[src/rtl/irq_sb_ctrl.sv]
// irq_sb_ctrl: bus-mapped interrupt controller with a single-service FSM (IDLE/SERVICE/ACK).
// Define IRQ_ROUND_ROBIN_EN for round-robin arbitration; otherwise the lowest masked index wins.
module irq_sb_ctrl (
   input  logic        clk_i,
   input  logic        rst,
   input  logic [31:0] addr_i,
   input  logic        req_i,
   input  logic        write_enable_i,
   input  logic [31:0] write_data_i,
   output logic [31:0] read_data_o,
   input  logic [15:0] irq_req_i,
   output logic [15:0] irq_ret_o,
   output logic        cpu_irq_o,
   output logic [3:0]  cpu_irq_id_o,
   input  logic        cpu_irq_ret_i
);
   typedef enum logic [1:0] {IDLE, SERVICE, ACK} state_t;
   state_t      state_q, state_d;
   logic [15:0] mask_q, mask_d;
   logic [3:0]  id_q, id_d;
   logic        cpu_irq_q, cpu_irq_d;
   logic [15:0] irq_ret_q, irq_ret_d;
   logic [31:0] rdata_q, rdata_d;
   logic [15:0] masked;
   logic [3:0]  base, win;
   logic        busy, soft_rst, mask_we, rd_en;
`ifdef IRQ_ROUND_ROBIN_EN
   logic [3:0]  ptr_q, ptr_d;
   assign base = ptr_q;
`else
   assign base = 4'd0;
`endif
   assign masked   = irq_req_i & mask_q;
   assign busy     = state_q != IDLE;
   assign soft_rst = req_i & write_enable_i & (addr_i == 32'h24) & (write_data_i == 32'h1);
   assign mask_we  = req_i & write_enable_i & (addr_i == 32'h0);
   assign rd_en    = req_i & ~write_enable_i & (addr_i == 32'h0 | addr_i == 32'h4 | addr_i == 32'h8);
   // pick the first masked request at or above base, wrapping 15 -> 0
   always_comb begin
      win = 4'd0;
      for (int i = 15; i >= 0; i--)
         if (masked[base + 4'(i)]) win = base + 4'(i);
   end
   // next-state, register-file and output computation
   always_comb begin
      state_d   = state_q;
      mask_d    = mask_we ? write_data_i[15:0] : mask_q;
      id_d      = id_q;
      cpu_irq_d = cpu_irq_q;
      irq_ret_d = 16'd0;
      rdata_d   = !rd_en ? rdata_q :
                  addr_i == 32'h0 ? {16'd0, mask_q} :
                  addr_i == 32'h4 ? {16'd0, masked} : {27'd0, busy, id_q};
`ifdef IRQ_ROUND_ROBIN_EN
      ptr_d     = ptr_q;
`endif
      case (state_q)
         IDLE: if (|masked) begin
            state_d   = SERVICE;
            id_d      = win;
            cpu_irq_d = 1'b1;
         end
         SERVICE: if (cpu_irq_ret_i) begin
            state_d   = ACK;
            cpu_irq_d = 1'b0;
            irq_ret_d = 16'd1 << id_q;
         end
         ACK: begin
            state_d = IDLE;
`ifdef IRQ_ROUND_ROBIN_EN
            ptr_d   = id_q + 4'd1;
`endif
         end
         default: state_d = IDLE;
      endcase
   end
   // all state, cleared by bus soft reset as well as rst
   always_ff @(posedge clk_i) begin
      if (rst | soft_rst) begin
         state_q   <= IDLE;
         mask_q    <= 16'd0;
         id_q      <= 4'd0;
         cpu_irq_q <= 1'b0;
         irq_ret_q <= 16'd0;
         rdata_q   <= 32'd0;
`ifdef IRQ_ROUND_ROBIN_EN
         ptr_q     <= 4'd0;
`endif
      end else begin
         state_q   <= state_d;
         mask_q    <= mask_d;
         id_q      <= id_d;
         cpu_irq_q <= cpu_irq_d;
         irq_ret_q <= irq_ret_d;
         rdata_q   <= rdata_d;
`ifdef IRQ_ROUND_ROBIN_EN
         ptr_q     <= ptr_d;
`endif
      end
   end
   assign read_data_o  = rdata_q;
   assign irq_ret_o    = irq_ret_q;
   assign cpu_irq_o    = cpu_irq_q;
   assign cpu_irq_id_o = id_q;
endmodule

[config.mk]
export PLATFORM = ihp-sg13g2
export DESIGN_NAME = irq_sb_ctrl
export DESIGN_NICKNAME = d
export VERILOG_FILES = /design/src/rtl/irq_sb_ctrl.sv
export SDC_FILE = /design/constraint.sdc
export NUM_CORES = 1
export LEC_CHECK = 0
export BUFFER_PORTS_ARGS = -buffer_cell sg13g2_buf_2
export CAP_MARGIN = 20
export CORE_UTILIZATION = 35
export DETAILED_ROUTE_END_ITERATION = 12
export PLACE_DENSITY = 0.64
export SLEW_MARGIN = 20
export SYNTH_ARGS = -nofsm -noshare
export SYNTH_HDL_FRONTEND = slang
export SYNTH_SLANG_ARGS = --single-unit
[constraint.sdc]
create_clock -name clk_i -period 1.9 [get_ports clk_i]
set_clock_uncertainty 0.2 [all_clocks]
set_input_delay 0.19 -clock clk_i [delete_from_list [all_inputs] [get_ports clk_i]]
set_output_delay 0.19 -clock clk_i [all_outputs]
set_load 0.005 [all_outputs]
# == After elaboration in Yosys (flattened, before gate mapping) ==
# Cells that the tools add are included.
# totals
in_bits,85
word_cells,60
output_inout_bits,53
regBits,71
# op_classes
n_mux,24
shifts,1
n_bitwise,13
n_eq_ne,7
n_reduce_logical,9
# op_table
operator,n
$mux W4,16
$eq A32 B1 Y1 const B,1
$eq A32 B3 Y1 const B,1
$eq A32 B4 Y1 const B,1
$eq A32 B6 Y1 const B,1
$logic_not A32 Y1,1
$mux W16,2
$and A16 B16 Y16,1
$reduce_or A16 Y1,1
$shl A1 B4 Y16 const A,1
$and A1 B1 Y1,6
$mux W2,2
$ne A2 B2 Y1 const B,2
$pmux W2 S2,1
$reduce_and A2 Y1,2
$reduce_bool A2 Y1,2
$not A1 Y1,3
$or A1 B1 Y1,3
$reduce_and A3 Y1,1
$reduce_or A3 Y1,1
$eq A2 B1 Y1 const B,1
$logic_not A2 Y1,1
$mux W1,2
$pmux W1 S2,1

# == Longest topological paths before layout ==
# Gate-level depths: netlist of the first run.
# depth
depth_word,17
depth_mapped,9
mapped_depth_nobuf,6

# == Least setup slack after synthesis of the first run ==
# OpenSTA, ideal clock, no wires.
# synth_path
path_type,input to register
from,input port addr_i[26]
to,register mask_q[10]
n_path_buf,2
required_ns,1.577
stages,8
arrival_ns,1.120
path_slack_ns,0.457
setup_time_ns,0.123
path_cell_list,nor4_2 -> nand4_1 -> nor3_2 -> and4_1 -> buf_8 -> buf_16 -> nand2_2 -> a21oi_2
# synth_between
elab_chain_len,4
elab_cells_between_ends,6
classes_between,1 x eq/ne; 4 x bitwise; 1 x reduce/logical
# synth_lines
element,line,text
from (decl),6,"input logic [31:0] addr_i,"
$eq A32 B6 Y1,35,assign soft_rst = req_i & write_enable_i & (addr_i == 32'h24) & (write_data_i == 32'h1);
$and A1 B1 Y1 (2 in a row),35,
$or A1 B1 Y1,79,if (rst | soft_rst) begin
to (signal assigned),91,mask_q <= mask_d;
to (decl),19,"logic [15:0] mask_q, mask_d;"
# Parallel ways exist; a longest one is shown, timed or not.
# A chain may end at the register's enable or synchronous reset.

# == Worst setup path in the final report of the first run ==
# layout_path
from,input port write_data_i[8]
to,register rdata_q[11] (netlist: read_data_o[11])
# layout_between
elab_chain_len,3
# layout_lines
element,line,text
from (decl),9,"input logic [31:0] write_data_i,"
$eq A32 B1 Y1,35,
$and A1 B1 Y1,35,
$or A1 B1 Y1,79,
to (signal assigned),95,rdata_q <= rdata_d;
to (decl),23,"logic [31:0] rdata_q, rdata_d;"
# No other way between the ends.

==> results of run 1 <==
state kept, by name (all words and copies together), names as in the netlist:
signal        cells
mask_q           16
cpu_irq_id_o      4
read_data_o      16
cpu_irq_o         1
state_q           2
irq_ret_o        16
layer usage:
| layer | vias up | share of wire |
|---|---|---|
| Metal5 | - | 0 |
| Metal4 | 0 | 0.025 |
| Metal3 | 53 | 0.43 |
| Metal2 | 1282 | 0.55 |
| Metal1 | 1567 | - |
logic make-up after synthesis:
logic type / share of synthesized area
AOI/OAI and AO/OA: 0.131
buffers and inverters: 0.0777
DFF: 0.491
and+or+nand+nor: 0.294
other: 0.00264
muxes: 0.00330
stage by stage:
stage | std cells | utilization | hold WS (ps) | area (um2) | setup WS [ps]
after detailed placement | 523 | 0.459 | 85.8 | 6930 | 83.6
after global placement | 522 | 0.458 | 83.0 | 6920 | 134
after CTS | 550 | 0.486 | 7.78 | 7340 | 41.6
final | 550 | 0.486 | 20.1 | 7340 | 99.6
after floorplan | 412 | - | 76.9 | 5990 | 457
after global routing | 550 | 0.486 | 23.4 | 7340 | 44.0
worst paths after layout:
kind | slack [ps] | startpoint | cells after the start | end
max reg2reg | 410 | mask_q[9]$_SDFFE_PP0P_ | 5 | cpu_irq_id_o[0]$_SDFFE_PP0P_
max | 100 | write_data_i[8] | 10 | read_data_o[11]$_SDFFE_PP0P_
min | 20 | irq_req_i[0] | 4 | cpu_irq_id_o[0]$_SDFFE_PP0P_
min reg2reg | 100 | cpu_irq_id_o[2]$_SDFFE_PP0P_ | 2 | cpu_irq_id_o[2]$_SDFFE_PP0P_
worst max-delay path, cell delays in order:
cell	delay, ps
dlygate4sd3_1	360
buf_2	80
nor4_1	210
nand3b_1	120
nor4_1	210
a21o_2	170
buf_2	100
buf_2	90
buf_2	120
a21oi_1	50
Yosys cell counts, types with 2 or more instances:
library cell,instances
buf_2,6
nand2_1,59
and2_1,3
nand4_1,6
a21oi_2,10
nor2_1,10
buf_1,19
dfrbpq_1,55
nor4_2,6
a221oi_1,5
nor3_1,13
a21oi_1,28
buf_4,4
a22oi_1,13
and4_1,2
nor4_1,15
nand2b_1,19
inv_1,11
nor2b_1,9
nand2_2,10
nand3_1,17
buf_8,3
o21ai_1,9
power by group through the flow:
stage               Sequential, mW  Clock [mW]  Combinational [mW]
finish                        1.56       0.414               0.149
global route                  1.55       0.479               0.162
CTS                           1.56       0.436               0.143
detailed placement            1.58           0               0.122
global placement              1.58           0               0.119
floorplan                     1.58           0              0.0500
area by class of cell:
class	count	area, um2
Fill cell	926	7750
Sequential cell	55	2690
Multi-Input combinational cell	242	2360
Timing Repair Buffer	161	1580
Tie cell	71	515
Clock buffer	9	131
Inverter	11	59.9
Clock inverter	1	5.44
timing repair:
| item | 4_1_cts | 5_1_grt |
|---|---|---|
| hold buffers | 17 | 0 |
| gates resized for setup | 0 | 1 |
| endpoints found under the setup margin | 0 | 8 |
| endpoints found under the hold margin | 17 | 0 |
==> impl_metrics.ini, run 1 <==
[status]
status = complete, no violations

[min_path]
hold_class = in2reg

[detailed_routing]
drtAntennaViolNets = 0
wl_metal3_mm = 5.61
drc = 0
route.metal4.wl_um = 325
wirelength_mm = 13.2
vias = 2902
routedLengthmetal2_mm = 7.25
vias_per_cell = 5.28
wl_per_cell_um = 24.0
dr.pass1.iters = 4
drtIter0Drc = 102

[logic_synthesis]
synth.top_cell.area_share = 0.491
yosys.area.top_type = dfrbpq_1
seq_area_frac_synth = 0.491
yosys_warnings = 1
synth_cell_types = 34
yosys-top-cells-area = dfrbpq_1 49%, nand2_1 7.8%, a21oi_1 4.6%
syn_area_um2 = 5490
synth_ff_type = dfrbpq_1
synth_seq_cells = 55
synth_area_per_cell_um2 = 16.0
syn_inst = 343

[finish]
mostFrequentLayoutCell = buf_2
nets = 636
final_cell_mix = 129 x buf_2, 59 x nand2_1, 55 x dfrbpq_1, 55 x tiehi, 28 x a21oi_1
drive_gt1_frac = 0.305
area_growth_pct = 33.7
antenna_cells = 0

[pwr]
power_frac_comb = 0.070
cellPowerDensity_nw_per_um2 = 289
p_int_mw = 1.81
seq_power_share = 0.735
vdd_drop_max_mv = 4.96
p_leak_nw = 515
net-switching-power_mw = 0.307
p_clk_frac = 0.195
swShare = 0.145
total_power_mw = 2.12

[global_route]
grt_pass1_wl_mm = 20.1
busiest_layer = Metal2
grt_overflow = 0
track_usage = 0.0693
grt_use_metal3 = 0.104
antenna_found_initial = 0
grtUsagemetal4 = 0.00123
use_metal2 = 0.181
grt_max_degree = 9
grt_pass1_vias = 2952

[sta]
drv_fanout = 0
slew_violations = 0
setup_violations = 0
final_hold_viol_count = 0
period_needed_ps = 1800
slew_headroom = 0.852
worst_pin_slew_ps = 371
rsz0062_at_grt = false
fin_crit_sh = 0.948
timing.fmax_mhz = 555
setup_tns_ps = 0

[floorplan]
core_um2 = 15100
die_w_um = 160
dieHeight_um = 160
dieArea_um2 = 25700
ios = 138
nWellTaps = 0
initial_core_util = 0.364
rows = 32

[clock_tree]
cts_inserted_buffers = 9
cts_tree = done
cts_buffer_depth = 2
htree_levels = 3
cts-root-buf = buf_4
cts_setup_buffers = 0
cts.sinks = 55
clk_pin_slew_ps = 50
clk_latency_ps = 240

[placed_design]
dp_hpwl_mm = 10.9
gp_congestion = 0.618
portBuffers = 121

[setup_path]
worstSetupStartpointType = primary input
crit_type = in2reg
crit_required_ps = 1820
path_max_fanout = 8
cp.arrival_ps = 1720
worst_setup_path_end_kind = flop

[flow_run]
maxCapViolations = 0
Note: power is estimated with default switching activity, not from simulation.
==> run 2: changes to the inputs <==
- CORE_MARGIN: unset -> 25
==> run 2 against run 1 <==
Net effect: hold slack better by 12 ps; non-clock buffer count up 1; fmax down 0.68%; worst setup slack worse by 12 ps; combinational power about the same; cell count up 0.18%; largest cell class unchanged.
==> impl_metrics.ini, run 2 (synthesis gave the netlist of run 1 again) <==
[setup_path]
critical_path.max_stage_delay_ps = 360
cp_num_buf_inv = 3
cpMaxStageDelayCell = dlygate4sd3_1
cp_top_family = simple AND/OR/NAND/NOR gates
cpMostUsedCell = nor4_1
path_max_fanout = 8
path_cells = dlygate4sd3_1 > buf_2 > nor4_1 > nand3b_1 > nor4_1 > a21o_2 > or2_1 > buf_2 > nor4_1
cp.arrival_ps = 1720
crit_type = in2reg
worst_setup_path_end_kind = flop
crit_required_ps = 1810
worstSetupStartpointType = primary input

[detailed_routing]
wl_metal3_mm = 6.35
drtAntennaViolNets = 0
vias_per_cell = 5.27
dr.pass1.iters = 5
drtIter0Drc = 158
vias = 2902
wirelength_mm = 14.3
routedLengthmetal2_mm = 7.64
wl_per_cell_um = 26.0
route.top_layer_used = Metal4
drc = 0
route.metal4.wl_um = 343

[finish]
register_area_um2 = 2690
fin_cells = 551
area_growth_pct = 33.4
nFillCells = 924
antenna_cells = 0
nets = 637
drive_gt1_frac = 0.298
mostFrequentLayoutCell = buf_2
final_cell_mix = 126 x buf_2, 59 x nand2_1, 55 x dfrbpq_1, 55 x tiehi, 28 x a21oi_1
multi_input_area_um2 = 2360

[sta]
setup_violations = 0
drv_fanout = 0
period_needed_ps = 1810
worst_pin_slew_ps = 347
slew_violations = 0
timing.fmax_mhz = 552
fin_crit_sh = 0.954
rsz0062_at_grt = false
slew_headroom = 0.862
final_hold_viol_count = 0
setup_tns_ps = 0

[clock_tree]
clk_latency_ps = 240
cts.sinks = 55
cts_hold_buf = 17
clk_pin_slew_ps = 50
cts_inserted_buffers = 9
cts_resized = 0
htree_levels = 3
cts-root-buf = buf_4
cts_setup_buffers = 0
cts_tree = done
cts_buffer_depth = 2

[floorplan]
dieArea_um2 = 30700
dieHeight_um = 175
core_um2 = 15100
rows = 32
nWellTaps = 0
initial_core_util = 0.364
ios = 138
die_w_um = 175

[flow_run]
maxCapViolations = 0

[placed_design]
portBuffers = 121
dp_hpwl_mm = 12.1
place_inst = 524
gp_congestion = 0.594

[pwr]
p_leak_nw = 515
cellPowerDensity_nw_per_um2 = 290
vdd_drop_max_mv = 4.98

[global_route]
grt_max_degree = 9
grt_pass1_wl_mm = 21.6
grt_overflow = 0
antenna_found_initial = 0
grt_pass1_vias = 3046
track_usage = 0.0626

[status]
status = complete, no violations

[min_path]
hold_class = in2reg
[run 2: cell types whose count changed in the layout (fill, tap and decap cells not counted), sizes merged]
cell and delta:
buf +1
[run 2: cell type report]
type	count	area share
Clock inverter	1	0.000743
Multi-Input combinational cell	242	0.321
Tie cell	71	0.0703
Timing Repair Buffer	162	0.214
Clock buffer	9	0.0178
Inverter	11	0.00817
Sequential cell	55	0.368
[run 2: final timing paths]
| check | start | endpoint | slack, ps | depth (start not counted) |
|---|---|---|---|---|
| min reg2reg | read_data_o[12]$_SDFFE_PP0P_ | read_data_o[12]$_SDFFE_PP0P_ | 100 | 2 |
| max reg2reg | mask_q[9]$_SDFFE_PP0P_ | cpu_irq_id_o[0]$_SDFFE_PP0P_ | 390 | 5 |
| max | write_data_i[8] | irq_ret_o[2]$_SDFF_PP0_ | 90 | 9 |
| min | irq_req_i[0] | cpu_irq_id_o[0]$_SDFFE_PP0P_ | 30 | 4 |
[run 2: per-stage QoR]
step	utilization	setup slack (ps)	total power [mW]	hold WS [ps]	area, um2
after floorplan	-	457	1.63	76.9	5990
after global placement	0.458	136	1.70	81.2	6910
after detailed placement	0.458	115	1.70	86.5	6910
after CTS	0.485	127	2.14	13.8	7330
after global routing	0.485	13.1	2.20	20.5	7330
final	0.485	87.3	2.13	32.4	7330
[run 2: power by group]
part / internal, mW / switching [mW]
Clock: 0.177 / 0.243
Sequential: 1.56 / 0.0000000000569
Combinational: 0.0782 / 0.0707
Total: 1.81 / 0.313
[run 2: tightest hold or removal path, delay by kind of cell]
kind                   cells  cell delay [ps]
AOI/OAI and AO/OA          3              180
buffers and inverters      1               70
[run 2: routing by layer]
layer / track usage / up-vias
Metal1: - / 1570
Metal3: 0.0988 / 57
Metal2: 0.157 / 1275
Metal5: 0 / -
Metal4: 0.00116 / 0
==> run 3: changes to the inputs <==
- CORE_MARGIN: 25 -> 20
- clock period: 1.9 -> 2.3 ns (I/O delays scaled with it)
==> run 3 against run 2 <==
Net effect: global-route usage is 0.35 points higher; power is 18% lower; clock-buffer cell count stayed put; critical path type unchanged; sequential cell count is the same; clock power is 17% lower; non-clock buffer count down 4; worst setup slack better by 290 ps; sequential power down 17%; highest routed layer unchanged; register-to-register slack improved by 430 ps; cell count fell by 0.73%.
==> impl_metrics.ini, run 3 (synthesis gave the netlist of run 1 again) <==
[flow_run]
maxCapViolations = 0

[floorplan]
rows = 32
die_w_um = 165
dieArea_um2 = 27300
ios = 138
dieHeight_um = 165
initial_core_util = 0.364
core_um2 = 15100
nWellTaps = 0

[placed_design]
place_inst = 521
gp_congestion = 0.583
dp_hpwl_mm = 11.2
portBuffers = 121
placed_cell_area_um2 = 6870
place_ws_ps = 364

[finish]
nFillCells = 921
fin_cells = 547
stdcell_area_um2 = 7270
final_cell_mix = 121 x buf_2, 59 x nand2_1, 55 x dfrbpq_1, 55 x tiehi, 28 x a21oi_1
register_area_um2 = 2690
antenna_cells = 0
multi_input_area_um2 = 2360
nets = 633
drive_gt1_frac = 0.289
area_growth_pct = 32.5
mostFrequentLayoutCell = buf_2

[sta]
rsz0062_at_grt = false
final_hold_viol_count = 0
fin_crit_sh = 0.836
drv_fanout = 0
setup_violations = 0
timing.fmax_mhz = 520
setup_tns_ps = 0
slew_violations = 0
worst_pin_slew_ps = 351
layout_setup_ws_ps = 378
slew_headroom = 0.860
period_needed_ps = 1920

[clock_tree]
cts_setup_buffers = 0
clk_latency_ps = 240
clk_pin_slew_ps = 50
cts_inserted_buffers = 9
htree_levels = 3
cts.sinks = 55
cts_tree = done
cts-root-buf = buf_4
cts_buffer_depth = 2

[setup_path]
path_cells = dlygate4sd3_1 > buf_2 > nor4_1 > nand3b_1 > nor4_1 > a21o_2 > buf_1 > buf_1 > a21oi_1
cp_num_buf_inv = 4
reg2regPathDepth = 5
cp_top_family = buffers and inverters
crit_type = in2reg
worst_setup_path_end_kind = flop
r2r-start = mask_q[6]$_SDFFE_PP0P_
r2r_end = cpu_irq_id_o[0]$_SDFFE_PP0P_
path_max_fanout = 8
critical_path.max_stage_delay_ps = 360
worstSetupStartpointType = primary input
crit_required_ps = 2210
cpMaxStageDelayCell = dlygate4sd3_1
r2r_setup_slack_ps = 820
cp.arrival_ps = 1840

[global_route]
grt_pass1_wl_mm = 19.9
track_usage = 0.0661
antenna_found_initial = 0
grt_overflow = 0
grt_max_degree = 9
grt_pass1_vias = 2999

[detailed_routing]
wl_per_cell_um = 24.5
drtIter0Drc = 124
wirelength_mm = 13.4
drc = 0
vias = 2854
drtAntennaViolNets = 0
vias_per_cell = 5.22
route.metal4.wl_um = 193
routedLengthmetal2_mm = 7.32
wl_metal3_mm = 5.91
dr.pass1.iters = 4

[status]
status = complete, no violations

[min_path]
hold_class = in2reg
whs_path_depth = 3
hold_end = state_q[0]$_SDFFE_PP0P_
min_from = cpu_irq_ret_i

[pwr]
p_leak_nw = 519
total_power_mw = 1.75
cellPowerDensity_nw_per_um2 = 241
vdd_drop_max_mv = 3.97
-- run 3: changes by cell type in the layout (fill, tap and decap cells not counted) --
cell,change
buf_4,-1
buf_1,+3
dlygate4sd3_1,-1
buf_2,-5
-- run 3: layer usage --
metal,share of wire,track usage,vias up
Metal1,-,-,1559
Metal2,0.55,0.165,1249
Metal3,0.44,0.105,46
Metal4,0.014,0.00101,0
Metal5,0,0,-
-- run 3: worst max path at each step --
stage / startpoint / endpoint / slack [ps] / depth (start not counted)
after floorplan: addr_i[26] / mask_q[10]$_SDFFE_PP0P_ / 820 / 8
after detailed placement: addr_i[26] / mask_q[15]$_SDFFE_PP0P_ / 360 / 8
final: write_data_i[8] / mask_q[12]$_SDFFE_PP0P_ / 380 / 9
after CTS: write_data_i[8] / mask_q[15]$_SDFFE_PP0P_ / 380 / 9
after global routing: write_data_i[8] / mask_q[12]$_SDFFE_PP0P_ / 270 / 9
after global placement: addr_i[0] / mask_q[10]$_SDFFE_PP0P_ / 460 / 8
-- run 3: final cells by class --
type	instances	share of cell area
clock buffer	9	0.0180
clock inverter	1	0.000749
inverter	11	0.00823
multi-input combinational	242	0.324
sequential	55	0.371
tie	71	0.0709
timing repair buffer	158	0.208
-- run 3: timing repair --
item,CTS,global route
endpoints found under the hold margin,16,0
resized for setup,0,0
endpoints found under the setup margin,0,0
hold buffers,16,0
-- run 3: tightest hold or removal path, delay by kind of cell --
family / cells / cell delay (ps)
AOI/OAI and AO/OA: 1 / 50
buffers and inverters: 1 / 60
and+or+nand+nor: 1 / 70
-- run 3: power breakdown --
part            switching [mW]  internal, mW
Combinational           0.0578        0.0626
Clock                    0.200         0.146
Sequential     0.0000000000473          1.29
Total                    0.257          1.50
-- run 3: per-stage QoR --
| stage | hold slack (ps) | util |
|---|---|---|
| final | 12.3 | 0.482 |
| after global routing | 0.0931 | 0.482 |
| after global placement | 85.9 | 0.455 |
| after detailed placement | 86.5 | 0.455 |
| after CTS | 3.52 | 0.482 |
| after floorplan | 76.9 | - |
